--- config.mk ---
export PLATFORM = ihp-sg13g2
export DESIGN_NAME = udp_tx_cmd_seq
export DESIGN_NICKNAME = d
export VERILOG_FILES = /design/src/rtl/udp_tx_cmd_seq.sv
export SDC_FILE = /design/constraint.sdc
export NUM_CORES = 1
export LEC_CHECK = 0
export BUFFER_PORTS_ARGS = -buffer_cell sg13g2_buf_2
export CAP_MARGIN = 20
export CORE_MARGIN = 22
export CORE_UTILIZATION = 40
export DETAILED_ROUTE_END_ITERATION = 12
export GPL_ROUTABILITY_DRIVEN = 0
export PLACE_DENSITY_LB_ADDON = 0.05
export SLEW_MARGIN = 20
export SYNTH_ARGS = -nofsm -noshare
export SYNTH_HDL_FRONTEND = slang
export SYNTH_SLANG_ARGS = --single-unit
--- constraint.sdc ---
create_clock -name clk -period 2.05 [get_ports clk]
set_clock_uncertainty 0.1 [all_clocks]
set_input_delay 0.41 -clock clk [delete_from_list [all_inputs] [get_ports clk]]
set_output_delay 0.41 -clock clk [all_outputs]
set_load 0.01 [all_outputs]
--- src/rtl/udp_tx_cmd_seq.sv ---
// UDP command sequencer: on key press or start, sends a 2-byte mode-select frame,
// waits a gap, then sends the per-mode payload frame and advances the active mode.
module udp_tx_cmd_seq #(
    parameter int          NUM_MODES    = 4,
    parameter int          MAX_LEN      = 8,
    parameter int          DEBOUNCE_CYC = 1000000,
    parameter int          GAP_CYC      = 10000,
    parameter int          ACK_TIMEOUT  = 65535,
    parameter logic [7:0]  CMD_HDR      = 8'h00,
    parameter logic [7:0]  CMD_BASE     = 8'h02,
    localparam int         MW           = $clog2(NUM_MODES)
) (
    input  logic                            clk,
    input  logic                            rst_n,
    input  logic                            key_n,
    input  logic                            start,
    input  logic [NUM_MODES*MAX_LEN*8-1:0]  mode_payload,
    input  logic [NUM_MODES*8-1:0]          mode_len,
    input  logic                            udp_tx_ready,
    input  logic                            app_tx_ack,
    output logic                            app_tx_data_request,
    output logic                            app_tx_data_valid,
    output logic [7:0]                      app_tx_data,
    output logic [15:0]                     udp_data_length,
    output logic [MW-1:0]                   cur_mode,
    output logic                            busy,
    output logic                            timeout_err
);

    localparam int DBW = $clog2(DEBOUNCE_CYC + 2);
    localparam int GW  = $clog2(GAP_CYC + 2);
    localparam int TW  = $clog2(ACK_TIMEOUT + 2);

    typedef enum logic [3:0] {
        IDLE, CMD_REQ, CMD_ACK, CMD_DATA, GAP, DAT_REQ, DAT_ACK, DAT_DATA, DONE
    } state_t;

    // key_n is asynchronous, so it passes a two-flop synchroniser before debouncing
    logic           key_meta_q, key_sync_q, key_stable_q, key_stable_d1_q;
    logic [DBW-1:0] dbc_cnt_q;
    logic           press, trig;

    always_ff @(posedge clk or negedge rst_n) begin
        if (!rst_n) begin
            key_meta_q      <= 1'b1;
            key_sync_q      <= 1'b1;
            key_stable_q    <= 1'b1;
            key_stable_d1_q <= 1'b1;
            dbc_cnt_q       <= '0;
        end else begin
            key_meta_q      <= key_n;
            key_sync_q      <= key_meta_q;
            key_stable_d1_q <= key_stable_q;
            if (key_sync_q == key_stable_q) begin
                dbc_cnt_q <= '0;
            end else if (dbc_cnt_q >= DBW'(DEBOUNCE_CYC)) begin
                key_stable_q <= key_sync_q;
                dbc_cnt_q    <= '0;
            end else begin
                dbc_cnt_q <= dbc_cnt_q + DBW'(1);
            end
        end
    end

    assign press = key_stable_d1_q & ~key_stable_q;
    assign trig  = press | start;

    state_t         state_q, state_d;
    logic [7:0]     cnt_q, cnt_d, len_q, len_d;
    logic [GW-1:0]  gap_q, gap_d;
    logic [TW-1:0]  to_q, to_d;
    logic           abort_q, abort_d, req_q, req_d, valid_q, valid_d, terr_q, terr_d;
    logic [7:0]     data_q, data_d;
    logic [15:0]    dlen_q, dlen_d;
    logic [MW-1:0]  mode_q, mode_d;

    logic [7:0]     pay_idx, pay_byte, sel_len, len_clamped;

    always_comb begin
        pay_idx  = (state_q == DAT_DATA) ? cnt_q : 8'd0;
        pay_byte = '0;
        sel_len  = '0;
        for (int unsigned m = 0; m < NUM_MODES; m++) begin
            if (mode_q == MW'(m)) begin
                sel_len = mode_len[m*8 +: 8];
                for (int unsigned k = 0; k < MAX_LEN; k++) begin
                    if (pay_idx == 8'(k)) pay_byte = mode_payload[(m*MAX_LEN+k)*8 +: 8];
                end
            end
        end
        len_clamped = (sel_len > 8'(MAX_LEN)) ? 8'(MAX_LEN) : sel_len;
    end

    always_comb begin
        state_d = state_q;
        cnt_d   = cnt_q;
        len_d   = len_q;
        gap_d   = gap_q;
        to_d    = to_q;
        abort_d = abort_q;
        req_d   = req_q;
        valid_d = valid_q;
        data_d  = data_q;
        dlen_d  = dlen_q;
        mode_d  = mode_q;
        terr_d  = terr_q;
        case (state_q)
            IDLE: if (trig) begin
                len_d   = len_clamped;
                dlen_d  = 16'd2;
                terr_d  = 1'b0;
                abort_d = 1'b0;
                state_d = CMD_REQ;
            end
            CMD_REQ, DAT_REQ: if (udp_tx_ready) begin
                req_d   = 1'b1;
                to_d    = '0;
                state_d = (state_q == CMD_REQ) ? CMD_ACK : DAT_ACK;
            end
            CMD_ACK, DAT_ACK: begin
                // ack takes priority over an expiring timeout in the same cycle
                if (app_tx_ack) begin
                    req_d   = 1'b0;
                    valid_d = 1'b1;
                    data_d  = (state_q == CMD_ACK) ? CMD_HDR : pay_byte;
                    cnt_d   = 8'd1;
                    state_d = (state_q == CMD_ACK) ? CMD_DATA : DAT_DATA;
                end else if (to_q >= TW'(ACK_TIMEOUT)) begin
                    req_d   = 1'b0;
                    terr_d  = 1'b1;
                    abort_d = 1'b1;
                    state_d = DONE;
                end else begin
                    to_d = to_q + TW'(1);
                end
            end
            CMD_DATA: begin
                if (cnt_q < 8'd2) begin
                    data_d = CMD_BASE + 8'(mode_q);
                    cnt_d  = cnt_q + 8'd1;
                end else begin
                    valid_d = 1'b0;
                    gap_d   = '0;
                    state_d = GAP;
                end
            end
            GAP: begin
                if (gap_q >= GW'(GAP_CYC)) begin
                    dlen_d  = {8'h00, len_q};
                    state_d = (len_q != 8'd0) ? DAT_REQ : DONE;
                end else begin
                    gap_d = gap_q + GW'(1);
                end
            end
            DAT_DATA: begin
                if (cnt_q < len_q) begin
                    data_d = pay_byte;
                    cnt_d  = cnt_q + 8'd1;
                end else begin
                    valid_d = 1'b0;
                    state_d = DONE;
                end
            end
            DONE: begin
                if (!abort_q) mode_d = (mode_q == MW'(NUM_MODES-1)) ? '0 : mode_q + MW'(1);
                state_d = IDLE;
            end
            default: state_d = IDLE;
        endcase
    end

    always_ff @(posedge clk or negedge rst_n) begin
        if (!rst_n) begin
            state_q <= IDLE;
            cnt_q   <= '0;
            len_q   <= '0;
            gap_q   <= '0;
            to_q    <= '0;
            abort_q <= 1'b0;
            req_q   <= 1'b0;
            valid_q <= 1'b0;
            data_q  <= '0;
            dlen_q  <= 16'd2;
            mode_q  <= '0;
            terr_q  <= 1'b0;
        end else begin
            state_q <= state_d;
            cnt_q   <= cnt_d;
            len_q   <= len_d;
            gap_q   <= gap_d;
            to_q    <= to_d;
            abort_q <= abort_d;
            req_q   <= req_d;
            valid_q <= valid_d;
            data_q  <= data_d;
            dlen_q  <= dlen_d;
            mode_q  <= mode_d;
            terr_q  <= terr_d;
        end
    end

    assign app_tx_data_request = req_q;
    assign app_tx_data_valid   = valid_q;
    assign app_tx_data         = data_q;
    assign udp_data_length     = dlen_q;
    assign cur_mode            = mode_q;
    assign busy                = (state_q != IDLE);
    assign timeout_err         = terr_q;

endmodule

## Yosys cells after proc, flatten, opt, wreduce, memory -nomap -nowiden

Index checks and enable logic that the tools add are counted.
W data, S select, Z words.

- Input bits: 294
- Output and inout port bits: 30
- Flip-flop bits (word level): 104

- Eq/ne operators: 32
- Multiplexer cells: 87
- $add $sub $neg: 6
- Reduce and logical (&&, ||, !) cells: 23
- Magnitude comparators: 6
- Bitwise logic cells: 5

Operator list:

| kind | number |
|---|---|
| $mux W8 | 49 |
| $mux W17 | 3 |
| $pmux W8 S3 | 2 |
| $mux W20 | 2 |
| $pmux W17 S2 | 1 |
| $eq A8 B3 Y1 const B | 4 |
| $mux W16 | 2 |
| $mux W4 | 8 |
| $pmux W16 S2 | 1 |
| $mux W14 | 2 |
| $pmux W14 S2 | 1 |
| $pmux W4 S6 | 1 |
| $ne A2 B2 Y1 const B | 11 |
| $add A20 B1 Y20 const B | 1 |
| $ge A20 B20 Y1 const B | 1 |
| $add A17 B1 Y17 const B | 1 |
| $ge A17 B16 Y1 const B | 1 |
| $eq A4 B3 Y1 const B | 4 |
| $eq A8 B2 Y1 const B | 2 |
| $reduce_and A4 Y1 | 4 |
| $add A14 B1 Y14 const B | 1 |
| $ge A14 B14 Y1 const B | 1 |
| $mux W1 | 9 |
| $reduce_and A3 Y1 | 3 |
| 32 further kinds | 44 |

## Depth between registers and ports, before layout

Gate-level depths: netlist of run 1.

- Word-level depth: 42
- Depth in mapped cells: 14

## Least setup slack after synthesis of run 1

No wires, ideal clock.

- Kind: register to register
- Start: reg to_q[0]
- End: reg to_q[10]
- Setup slack: 0.334 ns
- Setup time: 0.128 ns
- Arrival time: 1.487 ns
- Data required time: 1.822 ns
- Cell stages (with the launch flop): 15
- Buffers on the path: 6
- Clock period less this slack: 1.716 ns
- Path through: dfrbpq_1 buf_8 and3_2 buf_8 and4_1 buf_2 nand3b_1 o21ai_1 or3_1 buf_8 and2_1 buf_8 buf_16 o21ai_1 o21ai_1

- Longest elaborated chain between the ends: 4
- Elaborated cells between the ends (all ways): 7
- Those cells by class: add/sub: 1; order compare: 1; eq/ne: 1; mux: 3; reduce/logical: 1

Ends and longest elaborated chain:

| item | line | RTL |
|---|---|---|
| from (decl) | 71 | `logic [TW-1:0] to_q, to_d;` |
| from (signal assigned) | 191 | `to_q <= to_d;` |
| $add A17 B1 Y17 | 134 | `to_d = to_q + TW'(1);` |
| $mux W17 | 128 | `end else if (to_q >= TW'(ACK_TIMEOUT)) begin` |
| $mux W17 | 122 | `if (app_tx_ack) begin` |
| $pmux W17 S2 | 107 | `case (state_q)` |

Several ways; a longest one is shown, not always the timed one. The select of a mux whose other input is x is not followed.
A chain may end at the register's enable or synchronous reset.

## Worst setup path after layout of run 1

- Start: reg cnt_q[4]
- End: reg data_q[2], in the netlist app_tx_data[2]

- Longest elaborated chain between the ends: 41
- Elaborated cells between the ends (all ways): 54
- Those cells by class: order compare: 2; eq/ne: 9; mux: 41; reduce/logical: 2

Ends and longest elaborated chain:

| item | line | RTL |
|---|---|---|
| from (decl) | 69 | `logic [7:0] cnt_q, cnt_d, len_q, len_d;` |
| from (signal assigned) | 188 | `cnt_q <= cnt_d;` |
| $mux W8 | 80 | `pay_idx = (state_q == DAT_DATA) ? cnt_q : 8'd0;` |
| $logic_not A8 Y1 | 87 | `if (pay_idx == 8'(k)) pay_byte = mode_payload[(m*MAX_LEN+k)*8 +: 8];` |
| $mux W8 (8 in a row) | 87 |  |
| $mux W8 | 84 | `if (mode_q == MW'(m)) begin` |
| $mux W8 (8 in a row) | 87 |  |
| $mux W8 | 84 |  |
| $mux W8 (8 in a row) | 87 |  |
| $mux W8 | 84 |  |
| $mux W8 (8 in a row) | 87 |  |
| $mux W8 | 84 |  |
| $mux W8 | 125 | `data_d = (state_q == CMD_ACK) ? CMD_HDR : pay_byte;` |
| $mux W8 | 122 |  |
| $pmux W8 S3 | 107 |  |
| to (signal assigned) | 195 | `data_q <= data_d;` |
| to (decl) | 73 | `logic [7:0] data_q, data_d;` |

Several ways; a longest one is shown, not always the timed one. The select of a mux whose other input is x is not followed.

==> reports/results.ini, run 1 <==
[sta]
postLayoutSetupSlackWorst_ns=0.0634
tns_ns=0
setup_violations=0
hold_ws_ns=0.0926
fin_crit_ns=1.99
finalCritPeriodShare=0.969
drv_fanout=1
slew_headroom=0.855
worst_pin_slew_ns=0.364
maxSlewViolCount=0
fmax_mhz=503
hold_viol_final=0

[floorplan]
die_w_um=225
num_rows=47
die_h_um=225
start_util=0.408
core_mm2=0.0321
num_io_pins=324
die_area_mm2=0.0507
nWellTaps=0

[route]
firstDrtPassIters=5
detail_route.wl_per_cell_um=35.7
vias_per_cell=6.50
vias=8983
wl_metal2_um=22700
final_antenna_net_count=0
post-route-drc-count=0
wl_metal4_um=3310
route.metal3.wl_um=23200
top_layer_used=Metal5
routed_wl_um=49300
drt_iter0_markers=747

[status]
status=complete, but fails checks
violations=fanout limit

[worst_setup_path]
cp_slowest_cell=or4_1
crit_type=reg -> reg
critPathBufInv=2
regToRegEndpoint=app_tx_data[2]$_DFFE_PN0P_
cpPeakStageDelay_ns=0.28
critPathMaxFanout=8
reg2reg_setup_slack_ns=0.06
arrival_ns=2.07
cp.required_ns=2.13
rr_startpoint=cnt_q[4]$_DFFE_PN0P_
crit_path_start_kind=register
critical-path-top-delay-family=simple AND/OR/NAND/NOR gates
endpoint=app_tx_data[2]$_DFFE_PN0P_
path_depth=10
worstRegToRegCells=10
cp_cell_sequence=or4_1 -> nor3_1 -> buf_2 -> and2_1 -> buf_1 -> a22oi_1 -> a221oi_1 -> nor2_1 -> nand4_1 -> and3_1
endpoint_kind=register
crit_start=cnt_q[4]$_DFFE_PN0P_

[clocking]
cts_buffers=17
clock_latency_ns=0.30
cts.path.max_buffers=2
cts.sinks=88
root_buffer=buf_8
clkTransAtPathRegs_ns=0.03
cts-htree-levels=4
cts_tree=built
holdBufCountCts=0

[logic_synthesis]
ys_types=38
syn_area_per_cell_um2=13.3
synth-seq-cells=88
synth_area_leaders=dfrbpq_1 33%, o21ai_1 8.2%, nor2_1 5.7%
synth_top_area_frac=0.329
synthesis.area_mm2=0.0131
yosysSeqAreaShare=0.329
ys_warn_count=1
syn_inst=986
synth_largest_area_cell=dfrbpq_1

[pwr]
power_density_mw_per_mm2=424
ir_drop_mv=8.88
p_leak_nw=1020

[placement]
numPortBuffers=311
dp_hpwl_um=42800
dpl_worst_slack_ns=-0.00842

[finish]
syn_to_final_growth_pct=30.1
fill_cells=1973
register_area_mm2=0.00431
layout.nets=1671
multi_input_area_mm2=0.00756
n_antenna_cell=0
utilization=0.531
drive_gt1_frac=0.273

[grt]
grt.overflow.total=0
grt_max_degree=17
grt_use_total=0.126
first_global_vias=9098
antenna_found_initial=0
grt_pass1_wl_um=69700

[min_path]
min_path_type=reg -> reg

[run]
cap_violations=0

-- worst min path at each step --
stage / startpoint / end / slack [ns] / cells after the start
global route: key_n / key_meta_q$_DFF_PN1_ / 0.09 / 2
global placement: key_meta_q$_DFF_PN1_ / key_sync_q$_DFF_PN1_ / 0.08 / 0
detailed placement: key_meta_q$_DFF_PN1_ / key_sync_q$_DFF_PN1_ / 0.09 / 0
finish: key_meta_q$_DFF_PN1_ / key_sync_q$_DFF_PN1_ / 0.09 / 0
floorplan: key_meta_q$_DFF_PN1_ / key_sync_q$_DFF_PN1_ / 0.08 / 0
CTS: key_meta_q$_DFF_PN1_ / key_sync_q$_DFF_PN1_ / 0.09 / 0
-- sequential cells by signal (all words and copies together), names as in the netlist --
| register | cells |
|---|---|
| key_sync_q | 1 |
| app_tx_data_valid | 1 |
| key_stable_q | 1 |
| cur_mode | 2 |
| state_q | 4 |
| key_meta_q | 1 |
| to_q | 17 |
| key_stable_d1_q | 1 |
| app_tx_data | 8 |
| dbc_cnt_q | 20 |
| timeout_err | 1 |
| app_tx_data_request | 1 |
| udp_data_length | 4 |
| len_q | 4 |
| cnt_q | 8 |
| gap_q | 14 |
-- placed cells by master (no fill, tap or decap), types with 7 or more instances in the layout --
master / synthesis / layout
xnor2_1: 21 / 21
nor2_1: 103 / 102
buf_2: 31 / 334
xor2_1: 11 / 11
dfrbpq_1: 88 / 88
or4_1: 7 / 7
nor4_1: 16 / 14
nor3_1: 20 / 20
buf_16: 1 / 16
nand4_1: 15 / 15
a221oi_1: 35 / 35
mux2_1: 12 / 12
nand2_1: 72 / 70
nand3_1: 45 / 45
and2_1: 29 / 27
buf_1: 43 / 110
a22oi_1: 60 / 60
inv_1: 63 / 71
o21ai_1: 118 / 118
tielo: 1 / 12
a21oi_1: 58 / 58
nand2b_1: 33 / 33
a21o_1: 23 / 23
nor2b_1: 17 / 17
or2_1: 9 / 9
-- metrics by stage --
stage	cells	total power (W)	instance area [um^2]
floorplan	997	0.00455	13200
global placement	1353	0.00550	16200
detailed placement	1353	0.00548	16200
CTS	1378	0.00722	17000
global route	1383	0.00763	17100
finish	1383	0.00725	17100
-- kinds of logic (layout without fill, tap and decap cells) --
logic type | count (synthesis) | count (layout) | share of synthesized area
AO/OA/AOI/OAI | 294 | 294 | 0.232
XOR/XNOR | 32 | 32 | 0.0354
buffers and inverters | 154 | 540 | 0.0975
flip-flops | 88 | 88 | 0.329
multiplexers | 18 | 18 | 0.0340
other | 1 | 12 | 0.000553
AND/OR/NAND/NOR | 399 | 399 | 0.272
-- area by class of cell --
type,instances,share of cell area
inverter,64,0.0205
timing repair buffer,451,0.233
multi-input combinational,743,0.443
sequential,88,0.252
clock buffer,17,0.0439
clock inverter,8,0.00255
tie,12,0.00510
-- cells in the mapped netlist (all sizes together) --
cell    number
o21ai      118
nor2       106
buf         90
dfrbpq      88
nand2       72
inv         64
a22oi       60
a21oi       58
nand3       45
a221oi      35
nand2b      33
and2        29
a21o        23
nor3        22
xnor2       21
nor4        20
nor2b       19
nand4       15
mux2        12
xor2        11
or2          9
and3         7
or4          7
mux4         6
or3          6
nand3b       5
and4         4
tielo        1
-- where the power goes --
part,switching [W],total (W),internal (W)
Clock,0.000538,0.00172,0.00118
Combinational,0.00161,0.00271,0.00110
Sequential,0.000142,0.00282,0.00268
Total,0.00229,0.00725,0.00496
-- per-layer routing --
layer	track usage	up-vias
Metal3	0.213	419
Metal5	0	-
Metal1	-	4342
Metal2	0.294	4215
Metal4	0.00477	7
-- timing repair --
action | in CTS | in global routing
endpoints found under the hold margin | 0 | 0
resized for setup | 1 | 9
pin swaps | 0 | 4
cloned | 0 | 0
setup buffers | 0 | 5
setup endpoints to repair | 1 | 9
(Power assumes the default switching activity.)
==> run 2: changes to the inputs <==
--- a/config.mk
+++ b/config.mk
@@ -7,7 +7,6 @@
 export LEC_CHECK = 0
 export BUFFER_PORTS_ARGS = -buffer_cell sg13g2_buf_2
 export CAP_MARGIN = 20
-export CORE_MARGIN = 22
 export CORE_UTILIZATION = 40
 export DETAILED_ROUTE_END_ITERATION = 12
 export GPL_ROUTABILITY_DRIVEN = 0
==> run 2 against run 1 <==
Against the previous run: the run still ends with fanout limit unresolved; combinational power barely moved; design area is 0.48% higher; critical path depth up 1; clock power about the same; sequential power about the same; die area is 7.8% lower; sequential share of layout area decreased by 0.12 points; non-clock buffer count is 9 higher; global-route usage is 0.89 points higher; final cell count increased by 0.65%; register-to-register slack is essentially flat; critical endpoint is now app_tx_data[5]$_DFFE_PN0P_.
==> reports/results.ini, run 2 (synthesis gave the netlist of run 1 again) <==
[pwr]
ir_drop_mv=8.94
swShare=0.316
sequentialPowerShare=0.389
power.internal_w=0.00499
comb_power_share=0.376
power.switching_w=0.00230
power_density_mw_per_mm2=425
clockPowerShare=0.235
p_leak_nw=1010

[worst_setup_path]
cp_slowest_cell=or4_1
rr_startpoint=cnt_q[4]$_DFFE_PN0P_
crit_path_frequent_cell=buf_1
path_depth=11
arrival_ns=2.07
critPathBufInv=4
crit_start=cnt_q[4]$_DFFE_PN0P_
worstRegToRegCells=11
reg2reg_setup_slack_ns=0.07
critical-path-top-delay-family=simple AND/OR/NAND/NOR gates
endpoint=app_tx_data[5]$_DFFE_PN0P_
critPathMaxFanout=8
cp.required_ns=2.14
regToRegEndpoint=app_tx_data[5]$_DFFE_PN0P_
endpoint_kind=register
cpPeakStageDelay_ns=0.26
crit_path_start_kind=register
crit_type=reg -> reg
cp_cell_sequence=or4_1 -> buf_1 -> nor4_2 -> buf_2 -> nand2_1 -> buf_1 -> buf_1 -> o21ai_1 -> nor4_1 -> nor4_1 -> o21ai_1

[route]
top_layer_used=Metal5
detail_route.wl_per_cell_um=35.2
routed_wl_um=49000
route.metal3.wl_um=23100
final_antenna_net_count=0
drt_iter0_markers=743
vias_per_cell=6.43
wl_metal4_um=3040
post-route-drc-count=0
wl_metal2_um=22800
vias=8948
firstDrtPassIters=5

[sta]
postLayoutSetupSlackWorst_ns=0.0693
worst_pin_slew_ns=0.472
fmax_mhz=505
maxSlewViolCount=0
hold_viol_final=0
setup_violations=0
finalCritPeriodShare=0.966
tns_ns=0
fin_crit_ns=1.98
drv_fanout=1
rsz0062_at_grt=false
slew_headroom=0.812

[min_path]
hold_start=key_meta_q$_DFF_PN1_
min_path_type=reg -> reg

[finish]
top_register=dbc_cnt_q
reg.largest.list=dbc_cnt_q (20), to_q (17), gap_q (14)
layout.nets=1680
layout_commonest_cell=buf_2
n_antenna_cell=0
mostFrequentLayoutCells=325 x buf_2, 123 x buf_1, 118 x o21ai_1, 103 x nor2_1, 88 x dfrbpq_1
syn_to_final_growth_pct=30.8
drive_gt1_frac=0.265
largest_register_ffs=20

[grt]
first_global_vias=9139
grt_pass1_wl_um=69700
grt.overflow.total=0
grt_use_total=0.135
grt_max_degree=17
antenna_found_initial=0

[clocking]
cts_buffers=17
cts.path.max_buffers=2
clkTransAtPathRegs_ns=0.03
cts-htree-levels=4
root_buffer=buf_8
clock_latency_ns=0.31
cts.sinks=88
cts_tree=built
holdBufCountCts=0

[floorplan]
die_area_mm2=0.0467
nWellTaps=0
num_rows=47
die_w_um=216
die_h_um=216
core_mm2=0.0321
start_util=0.409
num_io_pins=324

[placement]
dp_hpwl_um=42300
dpl_worst_slack_ns=0.0435
numPortBuffers=311

[run]
cap_violations=0

[status]
violations=fanout limit
status=complete, but fails checks

==> run 2: cell types whose count changed in the layout (fill, tap and decap cells not counted), sizes merged <==
cell / delta
buf: +9
==> run 2: routing by layer <==
metal / track usage / vias to the layer above
Metal5: 0 / -
Metal4: 0.0114 / 7
Metal3: 0.225 / 349
Metal2: 0.312 / 4240
Metal1: - / 4352
==> run 2: what timing repair did <==
action / CTS / global route
endpoints found under the hold margin: 0 / 0
gates resized for setup: 0 / 2
setup buffers: 0 / 3
endpoints found under the setup margin: 0 / 4
==> run 2: power by group through the flow <==
stage	Clock (W)	Sequential [W]	Combinational, W
after floorplan	0	0.00279	0.00176
after global placement	0	0.00285	0.00270
after detailed placement	0	0.00286	0.00270
after CTS	0.00174	0.00284	0.00270
after global routing	0.00181	0.00286	0.00299
final	0.00172	0.00284	0.00274
==> run 2: area by class of cell <==
type / count / area, um^2
inverter: 64 / 352
multi-input combinational: 743 / 7530
sequential: 88 / 4310
tie: 12 / 87.1
timing repair buffer: 460 / 4090
clock inverter: 8 / 43.5
fill: 1949 / 14900
clock buffer: 17 / 749
==> run 2: worst register-to-register path: stages (launching register included) <==
cell and delay (ns):
dfrbpq_1 0.20, or4_1 0.26, buf_1 0.13, nor4_2 0.14, buf_2 0.13, nand2_1 0.08, buf_1 0.20, buf_1 0.17
o21ai_1 0.13, nor4_1 0.08, nor4_1 0.18, o21ai_1 0.08
==> run 2: worst min-delay path by stage <==
stage / end / depth (start not counted) / slack (ns)
after floorplan: key_sync_q$_DFF_PN1_ / 0 / 0.08
after global placement: key_sync_q$_DFF_PN1_ / 0 / 0.08
after detailed placement: key_sync_q$_DFF_PN1_ / 0 / 0.09
after CTS: key_meta_q$_DFF_PN1_ / 2 / 0.08
after global routing: key_meta_q$_DFF_PN1_ / 2 / 0.06
final: key_sync_q$_DFF_PN1_ / 0 / 0.09
==> run 2: stage by stage <==
stage | total power [W] | area (um^2) | hold slack [ns] | cells | utilization
final | 0.00730 | 17200 | 0.0933 | 1392 | 0.535
after CTS | 0.00729 | 17100 | 0.0839 | 1389 | 0.534
after global placement | 0.00555 | 16300 | 0.0840 | 1364 | 0.509
after detailed placement | 0.00555 | 16300 | 0.0870 | 1364 | 0.509
after floorplan | 0.00455 | 13200 | 0.0836 | 997 | -
after global routing | 0.00766 | 17200 | 0.0636 | 1392 | 0.535
==> run 3: changes to the inputs <==
--- a/config.mk
+++ b/config.mk
@@ -8,6 +8,7 @@
 export BUFFER_PORTS_ARGS = -buffer_cell sg13g2_buf_2
 export CAP_MARGIN = 20
 export CORE_UTILIZATION = 40
+export CTS_BUF_LIST = sg13g2_buf_8
 export DETAILED_ROUTE_END_ITERATION = 12
 export GPL_ROUTABILITY_DRIVEN = 0
 export PLACE_DENSITY_LB_ADDON = 0.05
==> run 3 against run 2 <==
Against the previous run: the run still ends with fanout limit unresolved; utilization is 1.1 points lower; die area stayed put; first-iteration DRC count is 0.27% higher; final cell count stayed put; clock power is 38% lower; non-clock buffer count stayed put; highest routed layer unchanged.
==> reports/results.ini, run 3 (synthesis gave the netlist of run 1 again) <==
[status]
status=complete, but fails checks
violations=fanout limit

[finish]
largest_register_ffs=20
reg.largest.list=dbc_cnt_q (20), to_q (17), gap_q (14)
utilization=0.524
layout_commonest_cell=buf_2
mostFrequentLayoutCells=325 x buf_2, 123 x buf_1, 118 x o21ai_1, 103 x nor2_1, 88 x dfrbpq_1
syn_to_final_growth_pct=28.1
layout.nets=1680
top_register=dbc_cnt_q
n_antenna_cell=0
drive_gt1_frac=0.265

[clocking]
cts_tree=built
cts.path.max_buffers=2
cts.sinks=88
cts-htree-levels=4
clock_latency_ns=0.24
root_buffer=buf_8
clkTransAtPathRegs_ns=0.03
cts_buffers=17

[pwr]
p_leak_nw=1020
power_density_mw_per_mm2=394
power_w=0.00663
ir_drop_mv=8.96

[floorplan]
die_area_mm2=0.0467
num_rows=47
start_util=0.409
num_io_pins=324
die_h_um=216
core_mm2=0.0321
die_w_um=216
nWellTaps=0

[route]
post-route-drc-count=0
vias_per_cell=6.44
routed_wl_um=48900
final_antenna_net_count=0
vias=8965
drt_iter0_markers=745
firstDrtPassIters=5
detail_route.wl_per_cell_um=35.1

[min_path]
min_to=key_sync_q$_DFF_PN1_
hold_start=key_meta_q$_DFF_PN1_
min_path_cells=0
min_path_type=reg -> reg

[sta]
finalCritPeriodShare=0.969
maxSlewViolCount=0
fmax_mhz=503
rsz0062_at_grt=true
drv_fanout=1
hold_viol_final=0
setup_violations=0
slew_headroom=0.803
postLayoutSetupSlackWorst_ns=0.0634
worst_pin_slew_ns=0.494
hold_ws_ns=0.0938
fin_crit_ns=1.99

[placement]
dpl_worst_slack_ns=0.0435
numPortBuffers=311
dp_hpwl_um=42300

[grt]
grt_max_degree=17
first_global_vias=9148
grt_use_total=0.134
grt_pass1_wl_um=69600
grt.overflow.total=0
antenna_found_initial=0

[worst_setup_path]
regToRegEndpoint=app_tx_data[1]$_DFFE_PN0P_
arrival_ns=2.01
critPathMaxFanout=8
crit_path_start_kind=register
worstRegToRegCells=11
reg2reg_setup_slack_ns=0.06
rr_startpoint=cnt_q[4]$_DFFE_PN0P_
endpoint_kind=register
crit_type=reg -> reg
cp.required_ns=2.08

[run]
cap_violations=0

run 3: cell types whose count changed in the layout (fill, tap and decap cells not counted):
| cell | before | now |
|---|---|---|
| buf_8 | 9 | 25 |
| buf_16 | 16 | 0 |
run 3: stage by stage:
step           std cells  area, um^2  setup TNS [ns]
3_5_place_dp        1364       16300               0
5_1_grt             1392       16800        -0.00851
6_report            1392       16800               0
4_1_cts             1389       16800               0
2_1_floorplan        997       13200               0
3_3_place_gp        1364       16300               0
run 3: worst max-delay path by stage:
stage                               startpoint                          to  slack (ns)  depth (start not counted)
after CTS                 cnt_q[4]$_DFFE_PN0P_  app_tx_data[1]$_DFFE_PN0P_        0.03                          9
after global placement    cnt_q[4]$_DFFE_PN0P_  app_tx_data[1]$_DFFE_PN0P_        0.03                          9
after global routing      cnt_q[4]$_DFFE_PN0P_  app_tx_data[1]$_DFFE_PN0P_      -0.009                         11
final                     cnt_q[4]$_DFFE_PN0P_  app_tx_data[1]$_DFFE_PN0P_        0.06                         11
after detailed placement  cnt_q[4]$_DFFE_PN0P_  app_tx_data[1]$_DFFE_PN0P_        0.04                          9
after floorplan            to_q[0]$_DFFE_PN0P_        to_q[10]$_DFFE_PN0P_        0.33                         14
run 3: report_power, final:
| group | internal, W | total, W | switching [W] |
|---|---|---|---|
| registers | 0.00268 | 0.00283 | 0.000158 |
| clock network | 0.000615 | 0.00106 | 0.000441 |
| logic | 0.00113 | 0.00274 | 0.00160 |
run 3: repair_timing:
item                                    CTS  global route
gates resized for setup                   0             2
setup buffers                             0             3
endpoints found under the setup margin    0             4
hold buffers                              0             0
run 3: metal layers:
layer	GRT usage	up-vias	wire (um)
Metal4	0.0114	9	3030
Metal5	0	-	33
Metal1	-	4346	-
Metal2	0.312	4251	22700
Metal3	0.224	359	23100
run 3: worst max-delay path, cell delays in order (launching register included):
cell and delay [ns]:
dfrbpq_1 0.20, or4_1 0.26, nor3_1 0.16, buf_8 0.13, buf_8 0.08, buf_4 0.10, nand2_1 0.15, nor2_1 0.12
nor3_1 0.10, a221oi_1 0.19, a221oi_1 0.13, or3_1 0.16
run 3: cell type report:
cell class	instances	area, um^2
Fill cell	1988	15300
Clock inverter	8	43.5
Sequential cell	88	4310
Timing Repair Buffer	460	4090
Multi-Input combinational cell	743	7530
Clock buffer	17	401
Inverter	64	352
Tie cell	12	87.1
